The PDK used here is ASAP7 with modified .lib files: the timing, capacitance and power values were changed, while the .lef, .gds and wire RC files are unchanged. All results below are for the modified .lib, and differ from what the original PDK gives.

==> src/rtl/wb_queue.sv <==
// Register write-back queue: circular FIFO with hazard lookup.
// Define WBQ_FORWARD_EN to forward the youngest matching queued value on q_data.
module wb_queue #(
  parameter int DEPTH = 4
) (
  input  logic                      clk,
  input  logic                      rst,
  input  logic                      in_valid,
  output logic                      in_ready,
  input  logic [4:0]                in_addr,
  input  logic [31:0]               in_data,
  input  logic                      drain_en,
  output logic                      write_reg,
  output logic [4:0]                w_addr,
  output logic [31:0]               w_data,
  input  logic [4:0]                q_addr,
  output logic                      q_pending,
  output logic [31:0]               q_data,
  output logic [$clog2(DEPTH):0]    count
);

  localparam int AW = $clog2(DEPTH);
  localparam int CW = AW + 1;
  localparam logic [CW-1:0] FULL = CW'(DEPTH);

  logic [4:0]    addr_mem [DEPTH];
  logic [31:0]   data_mem [DEPTH];
  logic [AW-1:0] head;
  logic [AW-1:0] tail;
  logic [CW-1:0] cnt;
  logic          empty;
  logic          push;
  logic          store;
  logic          pop;
  logic [AW-1:0] idx;

  assign empty     = (cnt == '0);
  assign in_ready  = rst && (cnt != FULL);
  assign push      = in_valid && in_ready;
  // Writes to x0 are acknowledged but never occupy a slot.
  assign store     = push && (in_addr != 5'd0);
  assign write_reg = rst && drain_en && !empty;
  assign pop       = write_reg;
  assign w_addr    = empty ? 5'd0 : addr_mem[head];
  assign w_data    = empty ? 32'd0 : data_mem[head];
  assign count     = cnt;

  always_ff @(posedge clk) begin
    if (!rst) begin
      head <= '0;
      tail <= '0;
      cnt  <= '0;
    end else begin
      if (store) tail <= tail + 1'b1;
      if (pop)   head <= head + 1'b1;
      unique case ({store, pop})
        2'b10:   cnt <= cnt + 1'b1;
        2'b01:   cnt <= cnt - 1'b1;
        default: cnt <= cnt;
      endcase
    end
  end

  always_ff @(posedge clk) begin
    if (store) begin
      addr_mem[tail] <= in_addr;
      data_mem[tail] <= in_data;
    end
  end

  // Scan oldest to youngest so the last match is the youngest.
  always_comb begin
    q_pending = 1'b0;
    q_data    = 32'd0;
    idx       = head;
    for (int i = 0; i < DEPTH; i++) begin
      idx = head + AW'(i);
      if ((CW'(i) < cnt) && (q_addr != 5'd0) &&
          (addr_mem[idx] == q_addr)) begin
        q_pending = 1'b1;
`ifdef WBQ_FORWARD_EN
        q_data    = data_mem[idx];
`else
        q_data    = 32'd0;
`endif
      end
    end
  end

endmodule
==> config.mk <==
export PLATFORM = asap7
export DESIGN_NAME = wb_queue
export DESIGN_NICKNAME = d
export VERILOG_FILES = /design/src/rtl/wb_queue.sv
export SDC_FILE = /design/constraint.sdc
export NUM_CORES = 1
export LEC_CHECK = 0
export BUFFER_PORTS_ARGS = -buffer_cell BUFx2_ASAP7_75t_R
export CORE_MARGIN = 2.5
export CORE_UTILIZATION = 59
export CORNER = WC
export CTS_BUF_LIST = BUFx16f_ASAP7_75t_R
export DETAILED_ROUTE_END_ITERATION = 16
export MAX_ROUTING_LAYER = M5
export PLACE_DENSITY_LB_ADDON = 0.08
export REMOVE_ABC_BUFFERS = 1
export SLEW_MARGIN = 0
export SYNTH_ARGS = -nofsm -noshare
export SYNTH_HDL_FRONTEND = slang
export SYNTH_SLANG_ARGS = --single-unit
export TNS_END_PERCENT = 100
export WC_NLDM_LIB_FILES = /design/modified/asap7sc7p5t_AO_RVT_SS_nldm_211120.lib /design/modified/asap7sc7p5t_INVBUF_RVT_SS_nldm_220122.lib /design/modified/asap7sc7p5t_OA_RVT_SS_nldm_211120.lib /design/modified/asap7sc7p5t_SIMPLE_RVT_SS_nldm_211120.lib /design/modified/asap7sc7p5t_SEQ_RVT_SS_nldm_220123.lib
==> constraint.sdc <==
# times in ps, capacitances in fF
create_clock -name clk -period 350 [get_ports clk]
set_input_delay 35 -clock clk [delete_from_list [all_inputs] [get_ports clk]]
set_output_delay 35 -clock clk [all_outputs]
set_load 3 [all_outputs]
==> asap7_excerpts/config.mk <==
# From asap7/config.mk (excerpt)
# A value set with ?= is a default, which the design's own settings replace.
export DONT_USE_CELLS          = *x1p*_ASAP7* *xp*_ASAP7*
export DONT_USE_CELLS          += SDF* ICG*
export MIN_ROUTING_LAYER       ?= M2
export MIN_CLK_ROUTING_LAYER   ?= M4
export MAX_ROUTING_LAYER       ?= M7
==> asap7_excerpts/tech.lef <==
# From asap7/lef/asap7_tech_1x_201209.lef (excerpt)
LAYER M2
  TYPE ROUTING ;
  DIRECTION HORIZONTAL ;
  WIDTH 0.018 ;
  PITCH 0.045 0.036 ;
END M2
LAYER M3
  TYPE ROUTING ;
  DIRECTION VERTICAL ;
  PITCH 0.036 ;
  WIDTH 0.018 ;
END M3
LAYER M4
  TYPE ROUTING ;
  DIRECTION HORIZONTAL ;
  PITCH 0.048 ;
  WIDTH 0.024 ;
END M4
LAYER M5
  TYPE ROUTING ;
  DIRECTION VERTICAL ;
  PITCH 0.048 ;
  WIDTH 0.024 ;
END M5
LAYER M6
  TYPE ROUTING ;
  DIRECTION HORIZONTAL ;
  PITCH 0.064 ;
  WIDTH 0.032 ;
END M6
LAYER M7
  TYPE ROUTING ;
  DIRECTION VERTICAL ;
  PITCH 0.064 ;
  WIDTH 0.032 ;
  TYPE ROUTING ;
  DIRECTION VERTICAL ;
END M7
# From asap7/lef/asap7sc7p5t_28_R_1x_220121a.lef (excerpt)
SITE asap7sc7p5t
  CLASS CORE ;
  SIZE 0.054 BY 0.270 ;
END asap7sc7p5t
==> asap7_excerpts/setRC.tcl <==
# From asap7/setRC.tcl (excerpt)
# Resistance in kohm and capacitance in fF, per um of wire. Final timing uses extracted values instead.
set_layer_rc -layer M2 -resistance 4.62311E-02 -capacitance 1.84542E-01
set_layer_rc -layer M3 -resistance 3.63251E-02 -capacitance 1.53955E-01
set_layer_rc -layer M4 -resistance 2.03083E-02 -capacitance 1.89434E-01
set_layer_rc -layer M5 -resistance 1.93005E-02 -capacitance 1.71593E-01
set_layer_rc -layer M6 -resistance 1.18619E-02 -capacitance 1.76146E-01
set_layer_rc -layer M7 -resistance 1.25311E-02 -capacitance 1.47030E-01
set_wire_rc -signal -resistance 3.23151E-02 -capacitance 1.73323E-01
set_wire_rc -clock -resistance 5.13971E-02 -capacitance 1.44549E-01
==> asap7_excerpts/modified/cells.lib <==
/* modified .lib (not the original values) */
/* An excerpt, not the whole library; the values are the modified ones that the flow read. It holds,
   for a selection of cell families, the type with the most instances after synthesis (run 1). It
   also covers part of the worst setup path after synthesis (run 1). Some of that path's arcs have
   their delay table, with only the index points near the path's slews and loads. Where several
   tables fit an arc's edges, the slowest sets its delay; tables that set no delay on this path are
   left out. The other tables are samples, cut to their first index points. All files have the units
   and conditions of the first. Other cells, attributes and tables are omitted. */
/* /design/modified/asap7sc7p5t_AO_RVT_SS_nldm_211120.lib (modified) */
library (asap7sc7p5t_AO_RVT_SS_nldm_211120) {
  delay_model : table_lookup;
  capacitive_load_unit (1,ff);
  leakage_power_unit : "1pW";
  time_unit : "1ps";
  voltage_unit : "1V";
  input_threshold_pct_fall : 50;
  input_threshold_pct_rise : 50;
  nom_voltage : 0.63;
  output_threshold_pct_fall : 50;
  output_threshold_pct_rise : 50;
  slew_lower_threshold_pct_fall : 10;
  slew_lower_threshold_pct_rise : 10;
  slew_upper_threshold_pct_fall : 90;
  slew_upper_threshold_pct_rise : 90;
  lu_table_template (delay_template_7x7_x1) {
    variable_1 : input_net_transition;
    variable_2 : total_output_net_capacitance;
  }
  power_lut_template (power_template_7x7_x1) {
    variable_1 : input_transition_time;
    variable_2 : total_output_net_capacitance;
  }
  cell (AO21x1_ASAP7_75t_R) {
    area : 0.08748;
    leakage_power () {
      value : 813.741;
    }
    pin (Y) {
      direction : output;
      function : "(A1 * A2) + (B)";
      max_capacitance : 46.08;
      timing () {
        related_pin : "B";
        timing_sense : positive_unate;
        timing_type : combinational;
        when : "(!A1 * A2)";
        cell_fall (delay_template_7x7_x1) {
          index_1 ("5, 10");
          index_2 ("1.44, 2.88");
          values ( \
            "24.4313, 29.8264", \
            "25.2811, 30.676" \
          );
        }
      }
      internal_power () {
        related_pin : "B";
        when : "(!A1 * !A2)";
        rise_power (power_template_7x7_x1) {
          index_1 ("5, 10, 20");
          index_2 ("0.72, 1.44, 2.88");
          values ( \
            "0.142016, 0.146675, 0.150235", \
            "0.137902, 0.142741, 0.146638", \
            "0.130339, 0.13462, 0.139468" \
          );
        }
      }
    }
    pin (A1) {
      direction : input;
      capacitance : 0.509361;
      rise_capacitance : 0.509361;
      fall_capacitance : 0.501989;
    }
    pin (A2) {
      direction : input;
      capacitance : 0.522969;
      rise_capacitance : 0.522734;
      fall_capacitance : 0.522969;
    }
    pin (B) {
      direction : input;
      capacitance : 0.52385;
      rise_capacitance : 0.520088;
      fall_capacitance : 0.52385;
    }
  }
}
/* /design/modified/asap7sc7p5t_INVBUF_RVT_SS_nldm_220122.lib (modified) */
library (asap7sc7p5t_INVBUF_RVT_SS_nldm_211120) {
  lu_table_template (delay_template_7x7_x1) {
    variable_1 : input_net_transition;
    variable_2 : total_output_net_capacitance;
  }
  cell (BUFx2_ASAP7_75t_R) {
    area : 0.0729;
    leakage_power () {
      value : 1225.84;
    }
    pin (Y) {
      direction : output;
      function : "A";
      max_capacitance : 92.16;
    }
    pin (A) {
      direction : input;
      capacitance : 0.541955;
      rise_capacitance : 0.541955;
      fall_capacitance : 0.541821;
    }
  }
  cell (BUFx6f_ASAP7_75t_R) {
    area : 0.1458;
    pin (Y) {
      direction : output;
      function : "A";
      max_capacitance : 184.32;
      timing () {
        related_pin : "A";
        timing_sense : positive_unate;
        timing_type : combinational;
        cell_fall (delay_template_7x7_x1) {
          index_1 ("10, 20, 40, 80");
          index_2 ("2.88, 5.76, 11.52");
          values ( \
            "21.5263, 24.3466, 29.0928", \
            "24.487, 27.3636, 32.1624", \
            "30.3355, 33.2318, 38.0054", \
            "38.9476, 42.0617, 47.1201" \
          );
        }
      }
    }
    pin (A) {
      direction : input;
      capacitance : 1.19759;
      rise_capacitance : 1.19759;
      fall_capacitance : 1.19628;
    }
  }
  cell (INVx1_ASAP7_75t_R) {
    area : 0.04374;
    leakage_power () {
      value : 261.648;
    }
    pin (Y) {
      direction : output;
      function : "!A";
      max_capacitance : 46.08;
      timing () {
        related_pin : "A";
        timing_sense : negative_unate;
        timing_type : combinational;
        cell_rise (delay_template_7x7_x1) {
          index_1 ("5, 10, 20");
          index_2 ("0.72, 1.44");
          values ( \
            "7.35266, 10.8212", \
            "8.66207, 12.1546", \
            "11.2554, 14.8213" \
          );
        }
      }
    }
    pin (A) {
      direction : input;
      capacitance : 0.601917;
      rise_capacitance : 0.601917;
      fall_capacitance : 0.601236;
    }
  }
}
/* /design/modified/asap7sc7p5t_OA_RVT_SS_nldm_211120.lib (modified) */
library (asap7sc7p5t_OA_RVT_SS_nldm_211120) {
  lu_table_template (delay_template_7x7_x1) {
    variable_1 : input_net_transition;
    variable_2 : total_output_net_capacitance;
  }
  cell (OA211x2_ASAP7_75t_R) {
    area : 0.11664;
    leakage_power () {
      value : 1010.12;
    }
    pin (Y) {
      direction : output;
      function : "(A1 * B * C) + (A2 * B * C)";
      max_capacitance : 92.16;
      timing () {
        related_pin : "A1";
        timing_sense : positive_unate;
        timing_type : combinational;
        cell_rise (delay_template_7x7_x1) {
          index_1 ("5, 10");
          index_2 ("1.44, 2.88, 5.76");
          values ( \
            "26.8621, 31.4945, 39.2487", \
            "27.8472, 32.4682, 40.2319" \
          );
        }
      }
    }
    pin (A1) {
      direction : input;
      capacitance : 0.683302;
      rise_capacitance : 0.679582;
      fall_capacitance : 0.683302;
    }
    pin (A2) {
      direction : input;
      capacitance : 0.726919;
      rise_capacitance : 0.726919;
      fall_capacitance : 0.726239;
    }
    pin (B) {
      direction : input;
      capacitance : 0.551062;
      rise_capacitance : 0.551062;
      fall_capacitance : 0.543502;
    }
    pin (C) {
      direction : input;
      capacitance : 0.566486;
      rise_capacitance : 0.566486;
      fall_capacitance : 0.556086;
    }
  }
}
/* /design/modified/asap7sc7p5t_SIMPLE_RVT_SS_nldm_211120.lib (modified) */
library (asap7sc7p5t_SIMPLE_RVT_SS_nldm_211120) {
  lu_table_template (delay_template_7x7_x1) {
    variable_1 : input_net_transition;
    variable_2 : total_output_net_capacitance;
  }
  power_lut_template (power_template_7x7_x1) {
    variable_1 : input_transition_time;
    variable_2 : total_output_net_capacitance;
  }
  cell (AND2x2_ASAP7_75t_R) {
    area : 0.08748;
    leakage_power () {
      value : 1196.98;
    }
    pin (Y) {
      direction : output;
      function : "(A * B)";
      max_capacitance : 92.16;
    }
    pin (A) {
      direction : input;
      capacitance : 0.617544;
      rise_capacitance : 0.617544;
      fall_capacitance : 0.603273;
    }
    pin (B) {
      direction : input;
      capacitance : 0.676735;
      rise_capacitance : 0.676045;
      fall_capacitance : 0.676735;
    }
  }
  cell (AND4x1_ASAP7_75t_R) {
    area : 0.10206;
    pin (Y) {
      direction : output;
      function : "(A * B * C * D)";
      max_capacitance : 46.08;
      timing () {
        related_pin : "D";
        timing_sense : positive_unate;
        timing_type : combinational;
        cell_rise (delay_template_7x7_x1) {
          index_1 ("10, 20");
          index_2 ("0.72, 1.44");
          values ( \
            "38.7374, 44.3935", \
            "40.3924, 46.0635" \
          );
        }
      }
    }
    pin (A) {
      direction : input;
      capacitance : 0.763224;
      rise_capacitance : 0.762316;
      fall_capacitance : 0.763224;
    }
    pin (B) {
      direction : input;
      capacitance : 0.705099;
      rise_capacitance : 0.705099;
      fall_capacitance : 0.692942;
    }
    pin (C) {
      direction : input;
      capacitance : 0.700086;
      rise_capacitance : 0.700086;
      fall_capacitance : 0.685816;
    }
    pin (D) {
      direction : input;
      capacitance : 0.726544;
      rise_capacitance : 0.726544;
      fall_capacitance : 0.710427;
    }
  }
  cell (NAND2x1_ASAP7_75t_R) {
    area : 0.08748;
    leakage_power () {
      value : 795.522;
    }
    pin (Y) {
      direction : output;
      function : "(!A) + (!B)";
      max_capacitance : 46.08;
      timing () {
        related_pin : "A";
        timing_sense : negative_unate;
        timing_type : combinational;
        cell_rise (delay_template_7x7_x1) {
          index_1 ("5, 10, 20");
          index_2 ("0.72, 1.44, 2.88");
          values ( \
            "8.90676, 11.731, 17.2604", \
            "9.8851, 12.7336, 18.2859", \
            "11.9901, 14.8213, 20.3738" \
          );
        }
      }
    }
    pin (A) {
      direction : input;
      capacitance : 1.19312;
      rise_capacitance : 1.19312;
      fall_capacitance : 1.15122;
    }
    pin (B) {
      direction : input;
      capacitance : 1.19253;
      rise_capacitance : 1.19241;
      fall_capacitance : 1.19253;
    }
  }
  cell (NOR2x1_ASAP7_75t_R) {
    area : 0.08748;
    leakage_power () {
      value : 784.467;
    }
    pin (Y) {
      direction : output;
      function : "(!A * !B)";
      max_capacitance : 46.08;
      timing () {
        related_pin : "A";
        timing_sense : negative_unate;
        timing_type : combinational;
        cell_rise (delay_template_7x7_x1) {
          index_1 ("5, 10, 20");
          index_2 ("0.72, 1.44");
          values ( \
            "9.34295, 12.4585", \
            "10.4365, 13.5751", \
            "12.3295, 15.4916" \
          );
        }
      }
      internal_power () {
        related_pin : "B";
        rise_power (power_template_7x7_x1) {
          index_1 ("5, 10, 20");
          index_2 ("0.72, 1.44, 2.88");
          values ( \
            "0.299035, 0.303387, 0.305777", \
            "0.291018, 0.296238, 0.300605", \
            "0.28455, 0.288796, 0.295316" \
          );
        }
      }
    }
    pin (A) {
      direction : input;
      capacitance : 1.19406;
      rise_capacitance : 1.15963;
      fall_capacitance : 1.19406;
    }
    pin (B) {
      direction : input;
      capacitance : 1.21368;
      rise_capacitance : 1.21368;
      fall_capacitance : 1.21149;
    }
  }
  cell (OR2x2_ASAP7_75t_R) {
    area : 0.08748;
    leakage_power () {
      value : 1406.14;
    }
    pin (Y) {
      direction : output;
      function : "(A) + (B)";
      max_capacitance : 92.16;
    }
    pin (A) {
      direction : input;
      capacitance : 0.56291;
      rise_capacitance : 0.552925;
      fall_capacitance : 0.56291;
    }
    pin (B) {
      direction : input;
      capacitance : 0.579317;
      rise_capacitance : 0.579317;
      fall_capacitance : 0.57812;
    }
  }
  cell (OR4x2_ASAP7_75t_R) {
    area : 0.11664;
    pin (Y) {
      direction : output;
      function : "(A) + (B) + (C) + (D)";
      max_capacitance : 92.16;
      timing () {
        related_pin : "A";
        timing_sense : positive_unate;
        timing_type : combinational;
        cell_rise (delay_template_7x7_x1) {
          index_1 ("10, 20");
          index_2 ("2.88, 5.76");
          values ( \
            "15.6164, 20.7798", \
            "17.6311, 22.7913" \
          );
        }
      }
    }
    pin (A) {
      direction : input;
      capacitance : 0.657362;
      rise_capacitance : 0.657362;
      fall_capacitance : 0.653951;
    }
    pin (B) {
      direction : input;
      capacitance : 0.604244;
      rise_capacitance : 0.597385;
      fall_capacitance : 0.604244;
    }
    pin (C) {
      direction : input;
      capacitance : 0.601421;
      rise_capacitance : 0.593333;
      fall_capacitance : 0.601421;
    }
    pin (D) {
      direction : input;
      capacitance : 0.622709;
      rise_capacitance : 0.611589;
      fall_capacitance : 0.622709;
    }
  }
  cell (TIELOx1_ASAP7_75t_R) {
    area : 0.04374;
    leakage_power () {
      value : 1.16192;
    }
    pin (L) {
      direction : output;
      function : "0";
    }
  }
  cell (XNOR2x2_ASAP7_75t_R) {
    area : 0.16038;
    leakage_power () {
      value : 2230.37;
    }
    pin (Y) {
      direction : output;
      function : "(A * B) + (!A * !B)";
      max_capacitance : 92.16;
    }
    pin (A) {
      direction : input;
      capacitance : 0.974366;
      rise_capacitance : 0.973487;
      fall_capacitance : 0.974366;
    }
    pin (B) {
      direction : input;
      capacitance : 0.927494;
      rise_capacitance : 0.927494;
      fall_capacitance : 0.83554;
    }
  }
  cell (XOR2x2_ASAP7_75t_R) {
    area : 0.16038;
    pin (Y) {
      direction : output;
      function : "(A * !B) + (!A * B)";
      max_capacitance : 92.16;
      timing () {
        related_pin : "B";
        timing_sense : negative_unate;
        timing_type : combinational;
        when : "A";
        cell_rise (delay_template_7x7_x1) {
          index_1 ("5, 10, 20");
          index_2 ("1.44, 2.88, 5.76");
          values ( \
            "44.6862, 50.2408, 59.8303", \
            "46.2785, 51.8381, 61.4253", \
            "49.5613, 55.1256, 64.7043" \
          );
        }
      }
    }
    pin (A) {
      direction : input;
      capacitance : 0.915035;
      rise_capacitance : 0.846188;
      fall_capacitance : 0.915035;
    }
    pin (B) {
      direction : input;
      capacitance : 0.973248;
      rise_capacitance : 0.973248;
      fall_capacitance : 0.964604;
    }
  }
}
/* /design/modified/asap7sc7p5t_SEQ_RVT_SS_nldm_220123.lib (modified) */
library (asap7sc7p5t_SEQ_RVT_SS_nldm_220123) {
  lu_table_template (delay_template_7x7) {
    variable_1 : input_net_transition;
    variable_2 : total_output_net_capacitance;
  }
  power_lut_template (passive_power_template_7x1) {
    variable_1 : input_transition_time;
  }
  cell (DFFHQNx1_ASAP7_75t_R) {
    area : 0.2916;
    leakage_power () {
      value : 1888.94;
    }
    pin (QN) {
      direction : output;
      function : "IQN";
      max_capacitance : 46.08;
      timing () {
        related_pin : "CLK";
        timing_sense : non_unate;
        timing_type : rising_edge;
        cell_fall (delay_template_7x7) {
          index_1 ("5, 10");
          index_2 ("0.72, 1.44");
          values ( \
            "41.366, 46.3509", \
            "42.4537, 47.4361" \
          );
        }
      }
    }
    pin (CLK) {
      direction : input;
      capacitance : 0.522566;
      rise_capacitance : 0.522483;
      fall_capacitance : 0.522566;
      internal_power () {
        when : "(!D * !QN)";
        fall_power (passive_power_template_7x1) {
          index_1 ("5, 10");
          values ( \
            "0.690492, 0.687274" \
          );
        }
      }
    }
    pin (D) {
      direction : input;
      capacitance : 0.613929;
      rise_capacitance : 0.613929;
      fall_capacitance : 0.606829;
    }
    ff (IQN,IQNN) {
      clocked_on : "CLK";
      next_state : "!D";
    }
  }
}
(results with the modified .lib)
== The excerpt's cells in the synthesized netlist (run 1) ==
{| class="wikitable"
|+ Cells by type
! cell type !! count !! area of all instances (um2)
|-
| AO21x1 || 181 || 15.834
|-
| DFFHQNx1 || 157 || 45.781
|-
| NOR2x1 || 157 || 13.734
|-
| INVx1 || 79 || 3.455
|-
| NAND2x1 || 76 || 6.648
|-
| OA211x2 || 75 || 8.748
|-
| BUFx2 || 73 || 5.322
|-
| AND2x2 || 33 || 2.887
|-
| BUFx6f || 14 || 2.041
|-
| XNOR2x2 || 13 || 2.085
|-
| XOR2x2 || 10 || 1.604
|-
| AND4x1 || 5 || 0.510
|-
| OR2x2 || 5 || 0.437
|-
| OR4x2 || 1 || 0.117
|-
| TIELOx1 || 1 || 0.044
|-
| types not in the excerpt (17) || 102 || 12.699
|-
| total || 982 || 121.947
|}

== Worst setup path after synthesis (run 1), arc by arc ==
OpenSTA, ideal clock, no wires.

* Path type: reg2out
* Launch clock arrival: 0.0 ps

{| class="wikitable"
|+ Arc by arc
! cell type !! timing arc !! edges !! input slew (ps) !! fanout !! load (fF) !! arc delay (ps) !! output arrival (ps)
|-
| DFFHQNx1 || CLK -> QN || rise -> fall || 0.0 || 1 || 1.20 || 43.6 || 43.6
|-
| BUFx6f || A -> Y || fall -> fall || 22.1 || 7 || 9.03 || 30.7 || 74.3
|-
| BUFx12f || A -> Y || fall -> fall || 19.1 || 10 || 7.92 || 25.5 || 99.8
|-
| AND2x2 || B -> Y || fall -> fall || 12.5 || 1 || 0.52 || 24.4 || 124.2
|-
| AO21x1 || B -> Y || fall -> fall || 10.0 || 2 || 1.54 || 25.7 || 149.9
|-
| XOR2x2 || B -> Y || fall -> rise || 15.8 || 1 || 0.71 || 45.4 || 195.2
|-
| AND3x1 || B -> Y || rise -> rise || 14.0 || 1 || 0.52 || 29.8 || 225.0
|-
| AO21x1 || B -> Y || rise -> rise || 16.1 || 1 || 0.73 || 16.1 || 241.1
|-
| AND4x1 || D -> Y || rise -> rise || 12.4 || 1 || 0.66 || 38.6 || 279.8
|-
| OR4x2 || A -> Y || rise -> rise || 19.3 || 1 || 3.00 || 17.7 || 297.5
|}

* Arrival: 297.5 ps
* Data required time: 315.0 ps
* Path slack: 17.5 ps

(results with the modified .lib)
==> results of run 1 <==
[worst min-delay path by stage]
stage	start	endpoint	cells after the start
after floorplan	rst	tail[1]	1
after global placement	data_mem[2][19]	data_mem[2][19]	2
after detailed placement	data_mem[3][3]	data_mem[3][3]	2
after global routing	in_addr[1]	addr_mem[3][1]	2
after CTS	in_addr[1]	addr_mem[2][1]	2
final	in_addr[1]	addr_mem[3][1]	2
[cell usage after synthesis, drive strengths merged (2+ instances only)]
library cell and number:
OR5 3, OR4 2, OR2 5, AND2 34, BUF 108, AND3 11, INV 82, OA211 75
OA21 42, NAND2 77, DFFHQN 157, XNOR2 20, XOR2 10, NOR2 158, OAI21 3, AO21 181
AND4 5, AOI21 6
[layer usage]
metal  track usage  up-vias  part of all wire
M3           0.139      345              0.45
M5          0.0188        0             0.034
M1               -     3369                 -
M6               -        0                 0
M2           0.165     4212              0.40
M4          0.0363       66              0.11
M7               -        -                 0
[repair_timing]
action                                 in CTS  in global routing
setup endpoints to repair                  39                 39
gates resized for setup                    13                 10
endpoints found under the hold margin     133                  0
hold buffers                               35                  0
setup buffers                               1                  0
pin swaps                                   2                 13
cloned                                      1                  0
[layout by cell type (no fill, tap or decap), types with 3 or more instances in the layout]
cell,instances
AND2x2,32
INVx1,79
AND3x1,8
BUFx2,142
DFFHQNx1,153
BUFx5,7
INVx3,4
CKINVDCx6p67,3
BUFx4f,3
XNOR2x2,13
NOR2x1,157
BUFx6f,9
CKINVDCx8,3
OR5x1,3
TIELOx1,32
AO21x1,181
AOI21x1,6
XOR2x2,10
DFFHQNx2,3
OAI21x1,3
OA211x2,75
XNOR2x1,7
NAND2x1,76
AND4x1,5
OA21x2,42
BUFx3,8
OR2x2,5
AND3x2,3
BUFx16f,17
[state kept, by name (all words and copies together), names as in the netlist, named ones only]
register  flops
data_mem    128
head          2
addr_mem     20
count         3
tail          2
[layout make-up]
| type | instances | area [µm²] |
|---|---|---|
| multi-input combinational | 634 | 61.6 |
| tie | 32 | 1.40 |
| inverter | 82 | 3.67 |
| timing repair buffer | 171 | 13.9 |
| sequential | 157 | 45.9 |
| fill | 1085 | 62.5 |
| tap | 104 | 3.03 |
| clock buffer | 17 | 5.45 |
| clock inverter | 15 | 3.51 |
[metrics by stage]
stage	worst slack (ps)	instance area [µm²]	std cells	setup TNS, ps
floorplan	-627	112	905	-31297
global placement	-17.6	126	1143	-17.6
detailed placement	-17.6	126	1143	-17.6
CTS	-83.2	138	1212	-2083
global route	-91.2	138	1212	-2310
finish	-111	138	1212	-2547
[logic make-up (layout without fill, tap and decap cells)]
| group | Yosys count | in the layout | share of synthesized area |
|---|---|---|---|
| AND/OR/NAND/NOR | 296 | 296 | 0.217 |
| buffers and inverters | 190 | 285 | 0.120 |
| flip-flops | 157 | 157 | 0.375 |
| XOR/XNOR | 30 | 30 | 0.0403 |
| other | 1 | 32 | 0.000359 |
| AO/OA/AOI/OAI | 308 | 308 | 0.247 |
[worst max-delay path, delay by kind of cell (launching register included)]
family / cells / cell delay [ps]
AOI/OAI and AO/OA: 2 / 95
DFF: 1 / 82
buffers and inverters: 3 / 112
[power groups by stage]
stage / Sequential [mW] / Clock (mW) / Combinational (mW)
2_1_floorplan: 1.01 / 0 / 0.494
3_3_place_gp: 1.01 / 0 / 0.575
3_5_place_dp: 1.01 / 0 / 0.577
4_1_cts: 0.999 / 0.557 / 0.588
5_1_grt: 1.00 / 0.571 / 0.612
6_report: 0.998 / 0.552 / 0.588
==> impl_metrics.json, run 1 <==
{
  "final_util": 0.689,
  "leakage_nw": 997,
  "internal_power_mw": 1.61,
  "pwr-share-clk": 0.258,
  "cts-htree-levels": 4,
  "fin_ws_ps": -111,
  "p_per_area_nw_per_um2": 15400,
  "clockBufferDepth": 2,
  "async_flop_share": 0,
  "hold_slack_ps": 2.54,
  "yosys_warnings": 1,
  "hold_viol_final": 0,
  "vias_per_cell": 6.59,
  "wl_m4_um": 249,
  "cp_cell_sequence": "BUFx3 -> BUFx10 -> OA211x2 -> OA21x2 -> BUFx2",
  "pin_count": 121,
  "grt_overflow": 0,
  "grt_pass1_vias": 7269,
  "crit_path_end": "w_data[6]",
  "numPortBuffers": 88,
  "place_congestion": 0.600,
  "vias": 7992,
  "initial_core_util": 0.607,
  "syn_area_per_cell_um2": 0.124,
  "status": "complete, but fails checks",
  "wl_per_cell_um": 1.90,
  "dr_wl_m3_mm": 1.04,
  "core_area_um2": 201,
  "pwr-share-comb": 0.275,
  "clock_sinks": 157,
  "failed_checks": "setup timing",
  "drive_gt1_frac": 0.357,
  "synth_top_cell_by_area": "DFFHQNx1",
  "dieArea_um2": 375,
  "drc": 0,
  "drv_cap": 0,
  "max-slew-margin-rel": 0.244,
  "dr.pass1.iters": 4,
  "worstReg2RegEnd": "addr_mem[2][4]",
  "ys_top_cells_by_area": "DFFHQNx1 38%, AO21x1 13%, NOR2x1 11%",
  "setup_viol": 35,
  "worstReg2RegStart": "count[0]",
  "rsz0062_at_grt": "yes",
  "cts_buffers": 17,
  "cp-start-kind": "flop",
  "wl_m2_um": 930,
  "irDropWorstVdd_uv": 6560,
  "fmax_mhz": 2170,
  "finalClockSkew_ps": 6.23,
  "worstPathArrival_ps": 426,
  "crit_path_max_fanout": 84,
  "cts_tree": "done",
  "post-route-period-util": 1.32,
  "areaGrowthSynthToFinish_pct": 13.5,
  "grt_pass1_wl_mm": 3.59,
  "grt_use_total": 0.0955,
  "synthFlopType": "DFFHQNx1",
  "antennaDiodeCount": 0,
  "switching_power_mw": 0.531,
  "die_width_um": 19.4,
  "worstHoldPathType": "in2reg",
  "rrSetupSlack_ps": 35,
  "total_power_mw": 2.14,
  "tightest_slew_ps": 242,
  "clk_transition_reported_paths_ps": 16,
  "postRouteWirelength_mm": 2.30,
  "worst-setup-path-type": "reg2out",
  "grt_max_degree": 85,
  "drt_iter0_drc": 188,
  "synth_area_um2": 122,
  "clk_latency_ps": 71,
  "seqPwrFrac": 0.467,
  "seq_area_frac_synth": 0.375,
  "synthCells": 982,
  "slowest_stage": "DFFHQNx3",
  "fin_nets": 1141,
  "synthDistinctLibCells": 32,
  "final_antenna_net_count": 0,
  "maxSlewViolCount": 0,
  "swShare": 0.248,
  "cpPeakStageDelay_ps": 82,
  "yosysTopAreaCellShare": 0.375,
  "fin_crit_ps": 461,
  "worst_ep_required_time_ps": 315,
  "fp.dieH_um": 19.4,
  "rows": 52,
  "hpwl_mm": 1.61,
  "end_kind": "primary output",
  "reg2reg_depth": 8,
  "root_buffer": "BUFx16f",
  "ys_ff_latch": 157
}
(Power assumes the default switching activity.)
==> inputs of run 2 (changes only) <==
CORE_UTILIZATION = 53   (was 59)
clock period = 420 ps   (was 350 ps; I/O delays follow)
(results with the modified .lib)
==> run 2 against run 1 <==
The run still ends with setup timing unresolved. Non-clock buffer count fell by 41. Critical path type unchanged. Cell count is 3.0% lower. Die area up 8.3%. Clock power is 23% lower. Highest routed layer unchanged.
==> impl_metrics.json, run 2 (synthesis results as in run 1) <==
{
  "worstHoldPathType": "in2reg",
  "final_cells": 1176,
  "final_common_cell": "AO21x1",
  "maxSlewViolCount": 0,
  "multi_input_area_um2": 61.6,
  "initial_core_util": 0.543,
  "clk_transition_reported_paths_ps": 16,
  "core_area_um2": 225,
  "ff_latch_area_um2": 45.8,
  "worst_ep_required_time_ps": 378,
  "wl_m4_um": 206,
  "fin_area_um2": 133,
  "tightest_slew_ps": 216,
  "cts_buffers": 17,
  "drc": 0,
  "drt_iter0_drc": 161,
  "grt_overflow": 0,
  "dr.pass1.iters": 4,
  "hpwl_mm": 1.58,
  "areaGrowthSynthToFinish_pct": 9.30,
  "post-route-period-util": 1.04,
  "setup_viol": 1,
  "end_kind": "primary output",
  "grt_pass1_vias": 7106,
  "crit_path_max_fanout": 6,
  "clk_latency_ps": 70,
  "rsz0062_at_grt": "yes",
  "fin_ws_ps": -17.0,
  "clockBufferDepth": 2,
  "wl_per_cell_um": 1.96,
  "failed_checks": "setup timing",
  "cp-start-kind": "flop",
  "fillers": 1290,
  "place_inst": 1124,
  "pin_count": 121,
  "fin_setup_tns_ps": -17.0,
  "rows": 55,
  "cts_tree": "done",
  "worst-setup-path-type": "reg2out",
  "numPortBuffers": 88,
  "vias_per_cell": 6.62,
  "final_util": 0.594,
  "leakage_nw": 955,
  "irDropWorstVdd_uv": 4670,
  "drv_cap": 0,
  "clock_sinks": 157,
  "placed_area_um2": 124,
  "largest_reg_flops": 128,
  "grt_use_total": 0.0888,
  "place_congestion": 0.574,
  "hold_slack_ps": 3.87,
  "die_width_um": 20.2,
  "hold_viol_final": 0,
  "cts-htree-levels": 4,
  "grt_max_degree": 75,
  "wl_m2_mm": 1.03,
  "p_per_area_nw_per_um2": 13000,
  "most-common-layout-cells": "180 x AO21x1, 157 x NOR2x1, 155 x DFFHQNx1",
  "fmax_mhz": 2290,
  "finalClockSkew_ps": 6.22,
  "vias": 7781,
  "postRouteWirelength_mm": 2.31,
  "max-slew-margin-rel": 0.326,
  "fin_crit_ps": 437,
  "dp_slack_ps": 34.0,
  "grt_pass1_wl_mm": 3.63,
  "total_power_mw": 1.74,
  "drive_gt1_frac": 0.330,
  "dr_wl_m3_um": 970,
  "dieArea_um2": 407,
  "antennaDiodeCount": 0,
  "fin_nets": 1100,
  "fp.dieH_um": 20.2,
  "top_register": "data_mem",
  "worstPathArrival_ps": 395,
  "root_buffer": "BUFx16f",
  "status": "complete, but fails checks",
  "final_antenna_net_count": 0
}
-- run 2: changes by cell type in the layout (fill, tap and decap cells not counted), sizes merged --
cell	change
BUF	-41
INV	+7
CKINVDC	-8
-- run 2: report_power, final --
| group | internal, mW | total [mW] | switching, mW |
|---|---|---|---|
| Sequential | 0.752 | 0.834 | 0.0823 |
| Combinational | 0.308 | 0.477 | 0.168 |
| Clock | 0.260 | 0.426 | 0.166 |
| Total | 1.32 | 1.74 | 0.416 |
-- run 2: layout make-up --
class | count | area share
multi-input cells | 634 | 0.462
flip-flops and latches | 157 | 0.344
repair buffers | 130 | 0.0808
clock buffers | 17 | 0.0409
inverters | 82 | 0.0278
well taps | 110 | 0.0241
tie cells | 32 | 0.0105
clock inverters | 14 | 0.0101
-- run 2: what timing repair did --
action                                  4_1_cts  5_1_grt
pin swaps                                     4        1
gates resized for setup                      22        4
cloned                                        2        0
endpoints found under the setup margin       33       33
hold buffers                                 11        0
endpoints found under the hold margin        32        0
setup buffers                                 8        0
-- run 2: critical path, stage by stage, from the launching register on --
cell and delay, ps:
DFFHQNx2 72, BUFx6f 33, AND2x4 24, AO21x1 23
XOR2x2 37, OA211x2 35, OA21x2 19, AND4x1 22
OR4x2 37, BUFx6f 23
-- run 2: path summary, 6_finish.rpt --
| check | start | end | slack (ps) | cells past startpoint |
|---|---|---|---|---|
| hold reg to reg | data_mem[3][31] | data_mem[3][31] | 65 | 2 |
| setup reg to reg | count[1] | addr_mem[0][1] | 59 | 8 |
| setup / recovery | head[0] | q_pending | -17 | 9 |
| hold / removal | in_data[16] | data_mem[3][16] | 4 | 2 |
-- run 2: metal layers --
metal  share of wire  GRT usage
M7                 0          -
M5             0.042     0.0245
M4             0.089     0.0301
M2              0.45      0.163
M6                 0          -
M3              0.42      0.118
==> inputs of run 3 (changes only) <==
--- a/config.mk
+++ b/config.mk
@@ -13,5 +13,5 @@
 export DETAILED_ROUTE_END_ITERATION = 16
 export MAX_ROUTING_LAYER = M5
-export PLACE_DENSITY_LB_ADDON = 0.08
+export PLACE_DENSITY = 0.88
 export REMOVE_ABC_BUFFERS = 1
 export SLEW_MARGIN = 0
==> constraint.sdc (replaced) <==
# times in ps, capacitances in fF
create_clock -name clk -period 420 [get_ports clk]
set_input_delay 42 -clock clk [delete_from_list [all_inputs] [get_ports clk]]
set_output_delay 42 -clock clk [all_outputs]
set_load 0.5 [all_outputs]
(results with the modified .lib)
==> run 3 against run 2 <==
The run still ends with setup timing unresolved. Cell count is 1.3% lower. Die area stayed put. Sequential power hardly changed. Count of clock-buffer cells in the layout stayed put. Highest routed layer unchanged. Hold slack worse by 1.8 ps.
==> impl_metrics.json, run 3 (synthesis results as in run 1) <==
{
  "status": "complete, but fails checks",
  "failed_checks": "setup timing",
  "wl_per_cell_um": 1.97,
  "cts_tree": "done",
  "grt_pass1_wl_mm": 3.55,
  "numPortBuffers": 88,
  "postRouteWirelength_mm": 2.29,
  "place_congestion": 0.607,
  "max-slew-margin-rel": 0.236,
  "post-route-period-util": 1.05,
  "vias_per_cell": 6.72,
  "ff_latch_area_um2": 45.8,
  "crit_path_max_fanout": 8,
  "hold_slack_ps": 2.05,
  "maxSlewViolCount": 0,
  "most-common-layout-cells": "181 x AO21x1, 157 x NOR2x1, 155 x DFFHQNx1",
  "core_area_um2": 225,
  "setup_viol": 1,
  "worstHoldPathType": "in2reg",
  "cts_buffers": 17,
  "p_per_area_nw_per_um2": 13000,
  "multi_input_area_um2": 61.6,
  "fin_nets": 1084,
  "fmax_mhz": 2270,
  "antennaDiodeCount": 0,
  "vias": 7798,
  "grt_pass1_vias": 7167,
  "drive_gt1_frac": 0.321,
  "areaGrowthSynthToFinish_pct": 8.98,
  "clk_transition_reported_paths_ps": 16,
  "cp-start-kind": "flop",
  "largest_reg_flops": 128,
  "hpwl_mm": 1.57,
  "initial_core_util": 0.543,
  "grt_use_total": 0.0857,
  "final_antenna_net_count": 0,
  "root_buffer": "BUFx16f",
  "grt_max_degree": 81,
  "worst-setup-path-type": "reg2out",
  "end_kind": "primary output",
  "rows": 55,
  "drv_cap": 0,
  "fillers": 1106,
  "rsz0062_at_grt": "yes",
  "clock_sinks": 157,
  "worstPathArrival_ps": 398,
  "grt_overflow": 0,
  "die_width_um": 20.2,
  "dieArea_um2": 407,
  "fp.dieH_um": 20.2,
  "top_register": "data_mem",
  "pin_count": 121,
  "cts-htree-levels": 4,
  "fin_crit_ps": 440,
  "drc": 0,
  "dp_slack_ps": 31.6,
  "clk_latency_ps": 69,
  "leakage_nw": 945,
  "tightest_slew_ps": 245,
  "drt_iter0_drc": 152,
  "clockBufferDepth": 2,
  "worst_ep_required_time_ps": 378,
  "hold_viol_final": 0,
  "final_common_cell": "AO21x1",
  "dr.pass1.iters": 4,
  "fin_ws_ps": -20.2,
  "irDropWorstVdd_uv": 5250,
  "finalClockSkew_ps": 6.70
}
[run 3: changes by cell type in the layout (fill, tap and decap cells not counted), moves of 2 or more]
cell / delta
BUFx5: -2
BUFx4f: -2
INVx3: -2
INVx6: +2
BUFx6f: -5
BUFx2: -11
BUFx10: +3
[run 3: area by class of cell]
class                      count  share of cell area
timing repair buffer         114              0.0726
clock inverter                15              0.0150
clock buffer                  17              0.0410
tie                           32              0.0105
tap                          110              0.0241
inverter                      82              0.0281
sequential                   157               0.345
multi-input combinational    634               0.464
[run 3: layer usage]
layer	global-route usage	wire length, µm
M7	-	0
M6	-	0
M5	0.0176	78
M4	0.0296	261
M3	0.130	1080
M2	0.143	864
[run 3: critical path, cell delays in order, from the launching register on]
cell	delay (ps)
DFFHQNx2	81
BUFx6f	36
AND2x2	25
AO21x1	24
XOR2x2	37
AND2x2	25
AO21x1	23
AND4x1	23
OR4x2	33
BUFx3	22
[run 3: path summary, 6_finish.rpt]
| check | startpoint | end | slack (ps) | cells past startpoint |
|---|---|---|---|---|
| min | in_data[27] | data_mem[2][27] | 2 | 2 |
| min reg2reg | data_mem[3][28] | data_mem[3][28] | 65 | 2 |
| max | head[0] | q_pending | -20 | 9 |
| max reg2reg | count[0] | addr_mem[0][0] | 46 | 8 |
[run 3: power by group]
group,switching (mW),leakage [nW],internal [mW]
combinational,0.151,561,0.307
sequential,0.0839,297,0.751
clock,0.172,86.3,0.263
[run 3: through the flow]
step / util / cells / total power [mW] / setup TNS [ps] / cell area [µm²]
CTS: 0.589 / 1158 / 1.73 / -22.8 / 132
floorplan: - / 905 / 1.24 / -18733 / 112
global route: 0.592 / 1161 / 1.77 / -30.0 / 133
detailed placement: 0.553 / 1123 / 1.30 / 0 / 124
finish: 0.592 / 1161 / 1.73 / -20.2 / 133
global placement: 0.553 / 1123 / 1.29 / 0 / 124
[run 3: timing repair]
action / CTS / global route
hold endpoints to repair: 0 / 9
endpoints found under the setup margin: 13 / 24
pin swaps: 1 / 7
setup buffers: 3 / 0
cloned: 0 / 0
gates resized for setup: 16 / 13
hold buffers: 0 / 3
